<file path="src/rtl/ad9833_pkg.sv">
// Shared definitions for the AD9833 sweep sequencer: FSM state encoding,
// serializer byte-enable codes, word widths and the datain packing helper.
// Ports: none (package).
package ad9833_pkg;

  localparam int FREQ_W = 28;
  localparam int CTRL_W = 16;

  localparam logic [3:0] BE_NONE = 4'b0000;
  localparam logic [3:0] BE_FREQ = 4'b0001;
  localparam logic [3:0] BE_CTRL = 4'b0010;

  typedef enum logic [2:0] {
    S_IDLE,
    S_LOAD_CTRL,
    S_LOAD_FREQ,
    S_ASSERT_GO,
    S_WAIT_ACK,
    S_WAIT_DONE,
    S_DWELL,
    S_FINISH
  } state_t;

  // Tuning words travel right-aligned in the 32-bit serializer data bus.
  function automatic logic [31:0] pack_freq(input logic [FREQ_W-1:0] f);
    return {{(32-FREQ_W){1'b0}}, f};
  endfunction

  function automatic logic [31:0] pack_ctrl(input logic [CTRL_W-1:0] c);
    return {{(32-CTRL_W){1'b0}}, c};
  endfunction

endpackage

</file>
<file path="src/rtl/ad9833_dwell_timer.sv">
// Load/count/expire down-counter, used both for the post-send dwell and for
// the go-to-send_complete timeout.
// Ports: clk, resetn (sync, active-low), load + load_val, en (count), expired (count==0).
module ad9833_dwell_timer #(
  parameter int W = 32
) (
  input  logic         clk,
  input  logic         resetn,
  input  logic         load,
  input  logic [W-1:0] load_val,
  input  logic         en,
  output logic         expired
);

  logic [W-1:0] cnt;

  always_ff @(posedge clk) begin
    if (!resetn) begin
      cnt <= '0;
    end else if (load) begin
      cnt <= load_val;
    end else if (en && (cnt != '0)) begin
      cnt <= cnt - 1'b1;
    end
  end

  assign expired = (cnt == '0);

endmodule

</file>
<file path="src/rtl/ad9833_sweep_ctrl.sv">
// Linear frequency-sweep sequencer feeding the AD9833 serializer: one control
// word per sweep, then one 28-bit tuning word per point, each followed by a
// programmable dwell. go is held until good_to_reset_go; a missing
// send_complete after TIMEOUT_CLKS raises the sticky err_timeout.
// Ports: clk/resetn (sync, active-low); start/abort pulses; cfg_* sweep setup
// (latched on start); go/byteenable/datain to the serializer,
// good_to_reset_go/send_complete back; busy/done/err_timeout/step_idx status.
// Build option: AD9833_SWEEP_PINGPONG_EN -- after num_steps increments the
// step is negated and the sweep walks back to start_freq (2*num_steps+1 points).
module ad9833_sweep_ctrl
  import ad9833_pkg::*;
#(
  parameter int STEPS_W      = 16,
  parameter int DWELL_W      = 32,
  parameter int TIMEOUT_CLKS = 65535
) (
  input  logic               clk,
  input  logic               resetn,
  input  logic               start,
  input  logic               abort,
  input  logic [CTRL_W-1:0]  cfg_ctrl,
  input  logic [FREQ_W-1:0]  cfg_start_freq,
  input  logic [FREQ_W-1:0]  cfg_step,
  input  logic [STEPS_W-1:0] cfg_num_steps,
  input  logic [DWELL_W-1:0] cfg_dwell,
  output logic               go,
  output logic [3:0]         byteenable,
  output logic [31:0]        datain,
  input  logic               good_to_reset_go,
  input  logic               send_complete,
  output logic               busy,
  output logic               done,
  output logic               err_timeout,
  output logic [STEPS_W-1:0] step_idx
);

  localparam logic [31:0] TO_LOAD = 32'(TIMEOUT_CLKS - 1);

  state_t             state;
  logic [CTRL_W-1:0]  ctrl_q;
  logic [FREQ_W-1:0]  step_q;
  logic [STEPS_W-1:0] nsteps_q;
  logic [DWELL_W-1:0] dwell_q;
  logic [FREQ_W-1:0]  freq;
  // One extra bit so the ping-pong point index (up to 2*num_steps) fits.
  logic [STEPS_W:0]   idx;
  logic               abort_pending;

  logic [STEPS_W:0]   last_idx;
  logic [FREQ_W-1:0]  step_sel;
  logic [FREQ_W-1:0]  next_freq;
  logic               is_last;
  logic               dwell_expired;
  logic               to_expired;

`ifdef AD9833_SWEEP_PINGPONG_EN
  assign last_idx = {nsteps_q, 1'b0};
  // Increments beyond the first num_steps walk back down.
  assign step_sel = (idx >= {1'b0, nsteps_q}) ? (~step_q + 1'b1) : step_q;
`else
  assign last_idx = {1'b0, nsteps_q};
  assign step_sel = step_q;
`endif

  assign is_last   = (idx == last_idx);
  // Modulo 2^FREQ_W on purpose: tuning words wrap like DDS phase.
  assign next_freq = freq + step_sel;
  assign step_idx  = idx[STEPS_W-1:0];

  ad9833_dwell_timer #(.W(DWELL_W)) u_dwell (
    .clk      (clk),
    .resetn   (resetn),
    .load     ((state == S_WAIT_DONE) && send_complete),
    .load_val (dwell_q),
    .en       (state == S_DWELL),
    .expired  (dwell_expired)
  );

  ad9833_dwell_timer #(.W(32)) u_timeout (
    .clk      (clk),
    .resetn   (resetn),
    .load     (state == S_LOAD_FREQ),
    .load_val (TO_LOAD),
    .en       ((state == S_WAIT_ACK) || (state == S_WAIT_DONE)),
    .expired  (to_expired)
  );

  always_ff @(posedge clk) begin
    if (!resetn) begin
      state         <= S_IDLE;
      go            <= 1'b0;
      byteenable    <= BE_NONE;
      datain        <= '0;
      busy          <= 1'b0;
      done          <= 1'b0;
      err_timeout   <= 1'b0;
      idx           <= '0;
      freq          <= '0;
      ctrl_q        <= '0;
      step_q        <= '0;
      nsteps_q      <= '0;
      dwell_q       <= '0;
      abort_pending <= 1'b0;
    end else begin
      done <= 1'b0;
      // Abort never cuts a transfer; it only ends the sweep at the next dwell exit.
      if (abort && (state != S_IDLE)) abort_pending <= 1'b1;

      case (state)
        S_IDLE: begin
          if (start) begin
            ctrl_q        <= cfg_ctrl;
            step_q        <= cfg_step;
            nsteps_q      <= cfg_num_steps;
            dwell_q       <= cfg_dwell;
            freq          <= cfg_start_freq;
            idx           <= '0;
            busy          <= 1'b1;
            err_timeout   <= 1'b0;
            abort_pending <= 1'b0;
            byteenable    <= BE_CTRL;
            datain        <= pack_ctrl(cfg_ctrl);
            state         <= S_LOAD_CTRL;
          end
        end
        S_LOAD_CTRL: begin
          byteenable <= BE_FREQ;
          datain     <= pack_freq(freq);
          state      <= S_LOAD_FREQ;
        end
        S_LOAD_FREQ: begin
          byteenable <= BE_NONE;
          go         <= 1'b1;
          state      <= S_ASSERT_GO;
        end
        S_ASSERT_GO: begin
          state <= S_WAIT_ACK;
        end
        S_WAIT_ACK: begin
          if (to_expired) begin
            err_timeout <= 1'b1;
            go          <= 1'b0;
            done        <= 1'b1;
            busy        <= 1'b0;
            state       <= S_FINISH;
          end else if (good_to_reset_go) begin
            go    <= 1'b0;
            state <= S_WAIT_DONE;
          end
        end
        S_WAIT_DONE: begin
          if (send_complete) begin
            state <= S_DWELL;
          end else if (to_expired) begin
            err_timeout <= 1'b1;
            done        <= 1'b1;
            busy        <= 1'b0;
            state       <= S_FINISH;
          end
        end
        S_DWELL: begin
          if (dwell_expired) begin
            if (is_last || abort_pending) begin
              done  <= 1'b1;
              busy  <= 1'b0;
              state <= S_FINISH;
            end else begin
              freq       <= next_freq;
              idx        <= idx + 1'b1;
              byteenable <= BE_FREQ;
              datain     <= pack_freq(next_freq);
              state      <= S_LOAD_FREQ;
            end
          end
        end
        S_FINISH: begin
          state <= S_IDLE;
        end
        default: begin
          state <= S_IDLE;
        end
      endcase
    end
  end

endmodule

</file>
<file path="config.mk">
export PLATFORM = asap7
export DESIGN_NAME = ad9833_sweep_ctrl
export DESIGN_NICKNAME = d
export VERILOG_FILES = /design/src/rtl/ad9833_pkg.sv /design/src/rtl/ad9833_dwell_timer.sv /design/src/rtl/ad9833_sweep_ctrl.sv
export SDC_FILE = /design/constraint.sdc
export NUM_CORES = 1
export LEC_CHECK = 0
export BUFFER_PORTS_ARGS = -buffer_cell BUFx2_ASAP7_75t_R
export CAP_MARGIN = 10
export CORE_MARGIN = 1
export CORE_UTILIZATION = 30
export CORNER = TC
export CTS_BUF_LIST = BUFx4_ASAP7_75t_R
export DETAILED_ROUTE_END_ITERATION = 8
export HOLD_SLACK_MARGIN = 10.0
export PLACE_DENSITY = 0.49
export SYNTH_ARGS = -nofsm -noshare
export SYNTH_HDL_FRONTEND = slang
export SYNTH_SLANG_ARGS = --single-unit
export TNS_END_PERCENT = 5
</file>
<file path="constraint.sdc">
# times in ps, capacitances in fF
create_clock -name clk -period 440 [get_ports clk]
set_input_delay 88 -clock clk [delete_from_list [all_inputs] [get_ports clk]]
set_output_delay 88 -clock clk [all_outputs]
set_load 2 [all_outputs]
</file>
Word-level counts from Yosys, hierarchy flattened

Cells that the tools add are included.

$add $sub $neg: 4
Eq/ne operators: 15
Mux-type cells: 49
Bitwise gates (word level): 1
Reduce and logical (&&, ||, !) cells: 29

Operators with widths:

| kind                                                | count |
|---|---|
| two-way mux 32 bit                                  | 5 |
| case mux 32 bit (3 select lines)                    | 1 |
| two-way mux 28 bit                                  | 3 |
| zero test 32 bit                                    | 2 |
| nonzero test 32 bit                                 | 2 |
| subtractor 32 x 1 -> 32 bit (second input constant) | 2 |
| case mux 28 bit (2 select lines)                    | 1 |
| two-way mux 17 bit                                  | 3 |
| case mux 17 bit (2 select lines)                    | 1 |
| two-way mux 16 bit                                  | 2 |
| adder 28 bit                                        | 1 |
| case mux 3 bit (8 select lines)                     | 1 |
| two-way mux 3 bit                                   | 7 |
| adder 17 x 1 -> 17 bit (second input constant)      | 1 |
| == test 17 x 16 -> 1 bit                            | 1 |
| two-way mux 1 bit                                   | 17 |
| case mux 4 bit (4 select lines)                     | 1 |
| AND reduction 4 bit                                 | 4 |
| == test 3 bit (second input constant)               | 4 |
| two-way mux 4 bit                                   | 3 |
| inequality test 2 bit (second input constant)       | 5 |
| nonzero test 3 bit                                  | 3 |
| nonzero test 2 bit                                  | 4 |
| nonzero test 4 bit                                  | 2 |
| other kinds (14)                                    | 22 |

Flip-flop bits (word level): 229
Input port bits: 126
Output and inout bits: 56
Logic and storage cells: 114

Longest topological paths before layout

Gate-level depths: netlist (run 1).

Word-level depth: 5
Depth in mapped cells: 12

Modules after synthesis

A second synthesis (run 1) with hierarchy kept.

Cell total of the unflattened synthesis: 1742
Area total of the unflattened synthesis: 217.767 um2

By module, submodules not included:

| module             | instances | cells an instance | area each (um2) | seq. area each (um2) |
|---|---|---|---|---|
| ad9833_sweep_ctrl  | 1         | 1146              | 145.100         | 46.364 |
| ad9833_dwell_timer | 2         | 298               | 36.333          | 9.331 |

Worst setup path before layout (run 1)

No wires, ideal clock.

Path type: flip-flop to flip-flop
Start: register idx[1]
End: register idx[16]
Arrival: 400.1 ps
Path slack: 19.6 ps
Stages on the path, launching flop included: 9
Path buffers: 0
Clock period less this slack: 420.4 ps
Cell sequence: DFFHQNx1 -> OR5x1 -> OR4x1 -> OR4x1 -> OR3x1 -> OR3x1 -> OR3x1 -> XOR2x2 -> AND3x1

Longest elaborated chain between the ends: 4
Elaborated cells on any way between the ends: 8
Classes of those cells: 1 x add/sub; 2 x eq/ne; 3 x mux; 2 x reduce/logical

RTL lines:

| what                                                                    | line                                              | source |
|---|---|---|
| start: declaration                                                      | ad9833_sweep_ctrl.sv:46                           | `logic [STEPS_W:0] idx;` |
| start signal: assignment                                                | ad9833_sweep_ctrl.sv:169                          | `idx <= idx + 1'b1;` |
| adder 17 x 1 -> 17 bit or == test 17 x 16 -> 1 bit (tied branches)      | ad9833_sweep_ctrl.sv:169, ad9833_sweep_ctrl.sv:65 |  |
| two-way mux 17 bit or logical OR 1 bit (tied branches)                  | ad9833_sweep_ctrl.sv:163                          | `if (is_last \|\| abort_pending) begin` |
| two-way mux 17 bit or inequality test 2 bit (tied branches)             | n/a                                               |  |
| case mux 17 bit (2 select lines) or AND reduction 4 bit (tied branches) | n/a                                               |  |

Parallel ways exist; a longest one is shown, timed or not. The select of a mux whose other input is x is not followed.
A chain may end at the register's enable or synchronous reset.

Worst setup path in the final report (run 1)

Start: register u_dwell.cnt[7]
End: register freq[16]

Longest elaborated chain between the ends: 3

RTL lines:

| what                                   | line                     | source |
|---|---|---|
| start: declaration                     | ad9833_dwell_timer.sv:15 | `logic [W-1:0] cnt;` |
| start signal: assignment               | ad9833_dwell_timer.sv:21 | `cnt <= load_val;` |
| start signal: assignment               | ad9833_dwell_timer.sv:23 | `cnt <= cnt - 1'b1;` |
| zero test 32 bit                       | ad9833_dwell_timer.sv:27 | `assign expired = (cnt == '0);` |
| inequality test 2 bit (no source line) | n/a                      |  |
| AND reduction 4 bit (no source line)   | n/a                      |  |
| end signal: assignment                 | ad9833_sweep_ctrl.sv:116 | `freq <= cfg_start_freq;` |
| end signal: assignment                 | ad9833_sweep_ctrl.sv:168 | `freq <= next_freq;` |
| end: declaration                       | ad9833_sweep_ctrl.sv:44  | `logic [FREQ_W-1:0] freq;` |

No other way between the ends.

==> impl_metrics.csv, run 1 <==
group,metric,value,unit
global_route,grt_max_degree,118,
sta,fmax,2400,MHz
flow_run,maxCapViolCount,0,
routing,vias,14000,
sta,fin_crit_sh,0.948,
logic_synthesis,yosysWarnings,1,
sta,fin_worst_skew,8.65,ps
die,dieWidth,27.2,um
critical_path,startpoint_type,"flop",
clock_network,htreeDepth,2,
place,placed_area,206,um2
die,coreArea,632,um2
place,dp_cells,1823,
logic_synthesis,synth-seq-area-share,0.341,
layout,final_cell_area,214,um2
place,io_buffers,175,
sta,slew_headroom,0.440,
sta,finalMaxSlewViolations,0,
clock_network,cts_buffers,43,
sta,worstMarginPinSlew,179,ps
place,gp_congestion,0.564,
place,dpl.hpwl,3.44,mm
pwr,vdd_ir_drop_max,4.70,mV
clock_network,clkSinkCount,223,
clock_network,clockRootBuffer,"BUFx4",
pwr,power_density,14700,mW/mm2
clock_network,cts_resized,0,
logic_synthesis,synth_seq_cells,223,
routing,routed_wl,4.78,mm
die,dieHeight,27.2,um
clock_network,cts_tree,"done",
outcome,status,"completed",
critical_path,crit_path_max_fanout,26,
routing,firstDrtPassIters,4,
routing,via_per_inst,7.34,
sta,fin_setup_tns,0,ps
layout,most-common-layout-cells,"223 x DFFHQNx1, 192 x BUFx2, 141 x OA211x2",
die,rows,93,
place,post-place-ws,25.3,ps
clock_network,clock_latency,100,ps
layout,antennaDiodeCount,0,
sta,hold_viol,0,
global_route,grt_pass1_wl,7.10,mm
logic_synthesis,yosysUniqueCellTypes,38,
layout,drive_gt1_frac,0.464,
clock_network,max-clock-path-buffers,3,
die,start_util,0.302,
logic_synthesis,syn_inst,1489,
die,die-area,740,um2
global_route,track_usage,0.0759,
pwr,leakage,197,nW
sta,rsz0062_at_grt,"no",
routing,wl_per_cell,2.50,um
sta,setup_viol,0,
layout,fin_cells,1911,
critical_path,endpoint_kind,"flop",
global_route,grt_overflow_total,0,
routing,detail_route.drc_violations,0,
hold_path,min_path_type,"input pin to flop",
layout,final_util,0.338,
clock_network,path_clk_slew,18,ps
logic_synthesis,syn_avg_cell_area,0.128,um2
layout,area_growth,12.2,%
critical_path,crit_required,532,ps
die,io_pins,182,
global_route,grt_pass1_vias,12900,
sta,setup_ws,22.8,ps
logic_synthesis,synth_area,191,um2
sta,fin_crit,417,ps
routing,drt_iter0_drc,238,
critical_path,arrival,509,ps
layout,mostFrequentLayoutCell,"DFFHQNx1",
layout,fin_nets,1780,
critical_path,crit_type,"flop to flop",
routing,ant_nets,0,
[logic make-up after synthesis]
family	share of synthesized area
other cells	0.000229
fa+ha+maj	0.0155
compound gates	0.253
xor+xnor	0.0799
buf+inv	0.0712
flops	0.341
simple gates	0.239
[layer usage]
metal / vias to the layer above / wire, um / GRT usage / share of wire
M7: - / 0 / 0 / 0
M1: 5518 / - / - / -
M3: 658 / 2180 / 0.145 / 0.46
M2: 7698 / 2050 / 0.184 / 0.43
M4: 156 / 383 / 0.0221 / 0.080
M6: 0 / 0 / 0 / 0
M5: 0 / 171 / 0.0198 / 0.036
[power breakdown]
| part | leakage, nW | total (mW) | internal, mW | switching (mW) |
|---|---|---|---|---|
| sequential | 49.9 | 1.10 | 0.922 | 0.177 |
| combinational | 140 | 1.57 | 0.775 | 0.793 |
| clock | 7.63 | 0.478 | 0.243 | 0.235 |
| total | 197 | 3.14 | 1.94 | 1.20 |
[area by class of cell]
type | count | area (um2)
clock buffer | 59 | 6.02
clock inverter | 11 | 0.656
fill | 3023 | 418
inverter | 118 | 5.16
multi-input combinational | 1032 | 112
sequential | 223 | 65.0
tap | 233 | 6.79
tie | 6 | 0.262
timing repair buffer | 229 | 17.9
[flip-flops by register name, summed over array words and instances (netlist names), 2 cells and up]
name           cells
datain            28
u_dwell.cnt       32
state              3
dwell_q           32
step_q            28
u_timeout.cnt     32
idx               17
freq              28
nsteps_q          16
byteenable         2
[repair_timing]
action | CTS | global route
setup buffers | 0 | 0
hold endpoints to repair | 0 | 18
hold buffers | 0 | 18
[synth_stat cells]
cell type | count | area share
AND2x2 | 82 | 0.038
AND3x1 | 73 | 0.033
AND4x1 | 38 | 0.020
AND5x1 | 11 | 0.0067
AO211x2 | 5 | 0.0061
AO21x1 | 79 | 0.036
AO221x1 | 18 | 0.014
AO22x1 | 3 | 0.0021
AO31x2 | 1 | 0.0012
AO32x1 | 8 | 0.0049
AOI211x1 | 9 | 0.0083
AOI21x1 | 31 | 0.019
AOI221x1 | 5 | 0.0054
AOI22x1 | 4 | 0.0031
BUFx2 | 113 | 0.043
BUFx3 | 2 | 0.00092
DFFHQNx1 | 223 | 0.34
FAx1 | 1 | 0.0011
INVx1 | 118 | 0.027
MAJx2 | 21 | 0.014
NAND2x1 | 120 | 0.055
NAND3x1 | 4 | 0.0034
NOR2x1 | 63 | 0.029
NOR3x1 | 6 | 0.0050
OA211x2 | 141 | 0.086
OA21x2 | 76 | 0.041
OA222x2 | 1 | 0.00092
OA22x2 | 3 | 0.0023
OA31x2 | 5 | 0.0057
OAI21x1 | 19 | 0.012
OAI22x1 | 7 | 0.0054
OR2x2 | 50 | 0.023
OR3x1 | 40 | 0.018
OR4x1 | 9 | 0.0048
OR5x1 | 4 | 0.0024
TIELOx1 | 1 | 0.00023
XNOR2x2 | 57 | 0.048
XOR2x2 | 38 | 0.032
[final timing paths]
kind / to / slack (ps) / depth (start not counted) / startpoint
max: freq[16] / 23 / 9 / u_dwell.cnt[7]
max reg2reg: freq[16] / 23 / 9 / u_dwell.cnt[7]
min: dwell_q[0] / 20 / 2 / cfg_dwell[0]
min reg2reg: u_timeout.cnt[31] / 62 / 2 / u_timeout.cnt[31]
[through the flow]
step	hold WS, ps	total power, mW
final	20.2	3.14
after global routing	10.1	3.27
after CTS	11.0	3.16
after detailed placement	62.6	2.69
after global placement	60.6	2.69
after floorplan	59.0	2.45
[worst max-delay path, stage by stage, from the launching register on]
cell,delay (ps)
DFFHQNx1,66
AND4x1,46
AND5x1,56
NAND3x1,19
AO21x1,40
AO211x2,52
BUFx6f,38
AO21x1,29
AO21x1,21
OA211x2,35
Power figures use the tool's default switching activity.
==> run 2, diff against run 1 <==
Settings changed: ABC_AREA set to 1, HOLD_SLACK_MARGIN 10.0 to not set, PLACE_DENSITY 0.49 to 0.48.
==> run 2 against run 1 <==
  * Wire length grew 16%
  * Clock skew shrank 1.2 ps
  * Design area grew 15%
  * Clock power grew 5.6%
  * Final cell count grew 21%
  * Hold slack lost 2.4 ps
  * Via count grew 13%
  * Non-clock buffer count shrank 17
  * Synthesized cell count grew 26%
  * Count of clock-buffer cells in the layout grew 4
  * Sequential power is essentially flat
==> impl_metrics.csv, run 2 <==
group,metric,value,unit
critical_path,arrival,508,ps
logic_synthesis,synthXorXnorAreaFrac,0.0560,
die,io_pins,182,
critical_path,crit_path_max_fanout,20,
die,rows,100,
sta,fin_setup_tns,0,ps
pwr,clockPowerShare,0.122,
logic_synthesis,synth_compound_area_frac,0.283,
critical_path,r2r_end,"freq[23]",
logic_synthesis,syn_inst,1879,
place,gp_congestion,0.565,
pwr,leakage,209,nW
layout,area_growth,10.1,%
hold_path,worstHoldStart,"cfg_num_steps[7]",
layout,drive_gt1_frac,0.284,
hold_path,hold_depth,2,
pwr,seq_power_share,0.274,
logic_synthesis,synth_area,223,um2
routing,routed_wl,5.53,mm
logic_synthesis,synth_area_leaders,"DFFHQNx1 29%, NAND2x1 12%, AOI21x1 9.3%",
logic_synthesis,syn_avg_cell_area,0.119,um2
clock_network,path_clk_slew,18,ps
logic_synthesis,yosysWarnings,1,
critical_path,crit_start,"u_dwell.cnt[17]",
global_route,grt_pass1_wl,8.34,mm
logic_synthesis,synth_seq_cells,223,
layout,fin_nets,2149,
hold_path,hold_end,"nsteps_q[7]",
logic_synthesis,yosysUniqueCellTypes,36,
die,die-area,857,um2
logic_synthesis,synth-simple-area-share,0.287,
clock_network,clockRootBuffer,"BUFx4",
global_route,grt_pass1_vias,15200,
pwr,p_int,2.24,mW
routing,wl_m4,307,um
critical_path,endpoint_kind,"flop",
sta,setup_ws,20.9,ps
clock_network,htreeDepth,2,
critical_path,ff2ff_path_depth,12,
sta,finalMaxSlewViolations,0,
routing,ant_nets,0,
critical_path,worst_path_largest_cell_delay,71,ps
sta,slew_headroom,0.435,
layout,mostFrequentLayoutCell,"NAND2x1",
sta,setup_viol,0,
critical_path,crit_type,"flop to flop",
clock_network,max-clock-path-buffers,3,
routing,via_per_inst,6.90,
clock_network,cts_tree,"done",
pwr,combPwrFrac,0.603,
layout,most-common-layout-cells,"315 x NAND2x1, 223 x DFFHQNx1, 203 x INVx1",
critical_path,startpoint_type,"flop",
critical_path,r2r-start,"u_dwell.cnt[17]",
sta,hold_viol,0,
routing,vias,15900,
pwr,swShare,0.459,
place,dp_cells,2224,
pwr,vdd_ir_drop_max,7.35,mV
pwr,net-switching-power,1.90,mW
die,coreArea,735,um2
sta,fin_worst_skew,7.43,ps
clock_network,clock_latency,101,ps
logic_synthesis,synth_ff_type,"DFFHQNx1",
global_route,grt_max_degree,95,
routing,detail_route.drc_violations,0,
outcome,status,"completed",
place,dpl.hpwl,4.14,mm
routing,drt_iter0_drc,233,
sta,rsz0062_at_grt,"no",
die,start_util,0.304,
logic_synthesis,synth-seq-area-share,0.291,
clock_network,cts_buffers,45,
logic_synthesis,async_flop_share,0,
critical_path,crit_required,529,ps
layout,multi_input_area,140,um2
logic_synthesis,synth_comb_area_leader,"simple AND/OR/NAND/NOR gates",
die,dieWidth,29.3,um
critical_path,ff2ff_setup_slack,21,ps
layout,regArea,65.0,um2
routing,wl_m3,2.79,mm
clock_network,clkSinkCount,223,
sta,worstMarginPinSlew,181,ps
critical_path,critical_path.cell_chain,"NAND2x2, NOR2x1, NAND2x1, NOR2x1, NAND3x2, NOR3x1, AOI21x1, BUFx3, NOR3x1, BUFx4, NAND2x1, AOI21x1",
layout,fin_cells,2304,
flow_run,maxCapViolCount,0,
logic_synthesis,yosysTopAreaCell,"DFFHQNx1",
routing,wl_per_cell,2.40,um
routing,firstDrtPassIters,4,
global_route,grt_overflow_total,0,
logic_synthesis,synth_adder_area_share,0.000914,
place,post-place-ws,14.2,ps
logic_synthesis,synthDominantCellAreaShare,0.291,
die,dieHeight,29.3,um
routing,wl_m2,2.22,mm
logic_synthesis,synth_most_common_cell,"NAND2x1",
sta,fin_crit_sh,0.952,
global_route,track_usage,0.0765,
sta,fmax,2390,MHz
hold_path,min_path_type,"input pin to flop",
pwr,power,4.13,mW
logic_synthesis,synthTopCellsByCount,"315 x NAND2x1, 223 x DFFHQNx1, 206 x INVx1, 188 x NOR2x1, 178 x AOI21x1",
layout,fill_cells,3641,
sta,fin_crit,419,ps
layout,largest_registers,"dwell_q x32, u_dwell.cnt x32, u_timeout.cnt x32",
place,io_buffers,175,
critical_path,cp_slowest_cell,"DFFHQNx1",
pwr,power_density,16800,mW/mm2
layout,antennaDiodeCount,0,
[run 2: changes by cell type after synthesis, moves of 30 or more]
cell and delta:
OA211x2 -63, OAI21x1 +125, INVx1 +88, OR3x1 -33, AND3x1 -32, OR2x2 -43, NOR2x1 +125, NAND3x1 +34
AOI21x1 +147, AND4x1 -30, NAND2x1 +195
[run 2: timing repair]
action | 4_1_cts | 5_1_grt
setup buffers | 0 | 2
setup endpoints to repair | 0 | 38
resized for setup | 0 | 1
hold buffers | 0 | 0
[run 2: layer usage]
layer | part of all wire | GRT usage | up-vias
M1 | - | - | 6401
M2 | 0.40 | 0.169 | 8736
M3 | 0.50 | 0.163 | 562
M4 | 0.056 | 0.0174 | 191
M5 | 0.039 | 0.0209 | 0
M6 | 0 | 0 | 0
M7 | 0 | 0 | -
[run 2: how the worst max path moves through the flow]
stage | end | slack (ps)
after detailed placement | datain[5] | 14
after floorplan | datain[11] | 34
after global placement | datain[0] | 24
after CTS | datain[6] | 8
after global routing | freq[23] | 0.1
final | freq[23] | 21
[run 2: power by group through the flow]
stage | clock network, mW | registers [mW] | logic [mW]
3_5_place_dp | 0 | 1.16 | 2.50
2_1_floorplan | 0 | 1.11 | 2.23
5_1_grt | 0.547 | 1.15 | 2.63
4_1_cts | 0.519 | 1.14 | 2.51
3_3_place_gp | 0 | 1.16 | 2.49
6_report | 0.505 | 1.13 | 2.49
[run 2: cell type report]
type | count | area share
multi-input cells | 1327 | 0.570
flip-flops and latches | 223 | 0.264
repair buffers | 212 | 0.0682
inverters | 207 | 0.0372
well taps | 251 | 0.0298
clock buffers | 63 | 0.0261
clock inverters | 15 | 0.00373
tie cells | 6 | 0.00107
[run 2: kinds of logic (layout without fill, tap and decap cells)]
| family | count (synthesis) | after routing |
|---|---|---|
| compound gates | 563 | 563 |
| xor+xnor | 78 | 78 |
| fa+ha+maj | 1 | 1 |
| buf+inv | 328 | 497 |
| flops | 223 | 223 |
| other cells | 1 | 6 |
| simple gates | 685 | 685 |
[run 2: per-stage QoR]
step	util	hold WS (ps)	instance area [um2]
after floorplan	-	57.2	224
after global routing	0.335	4.12	246
after global placement	0.324	59.3	238
after CTS	0.334	8.66	246
final	0.335	17.9	246
after detailed placement	0.324	59.8	238
[run 2: worst max-delay path, delay by kind of cell (launching register included)]
family          cells  cell delay (ps)
compound gates      2               47
flops               1               71
buf+inv             2               88
simple gates        8              191
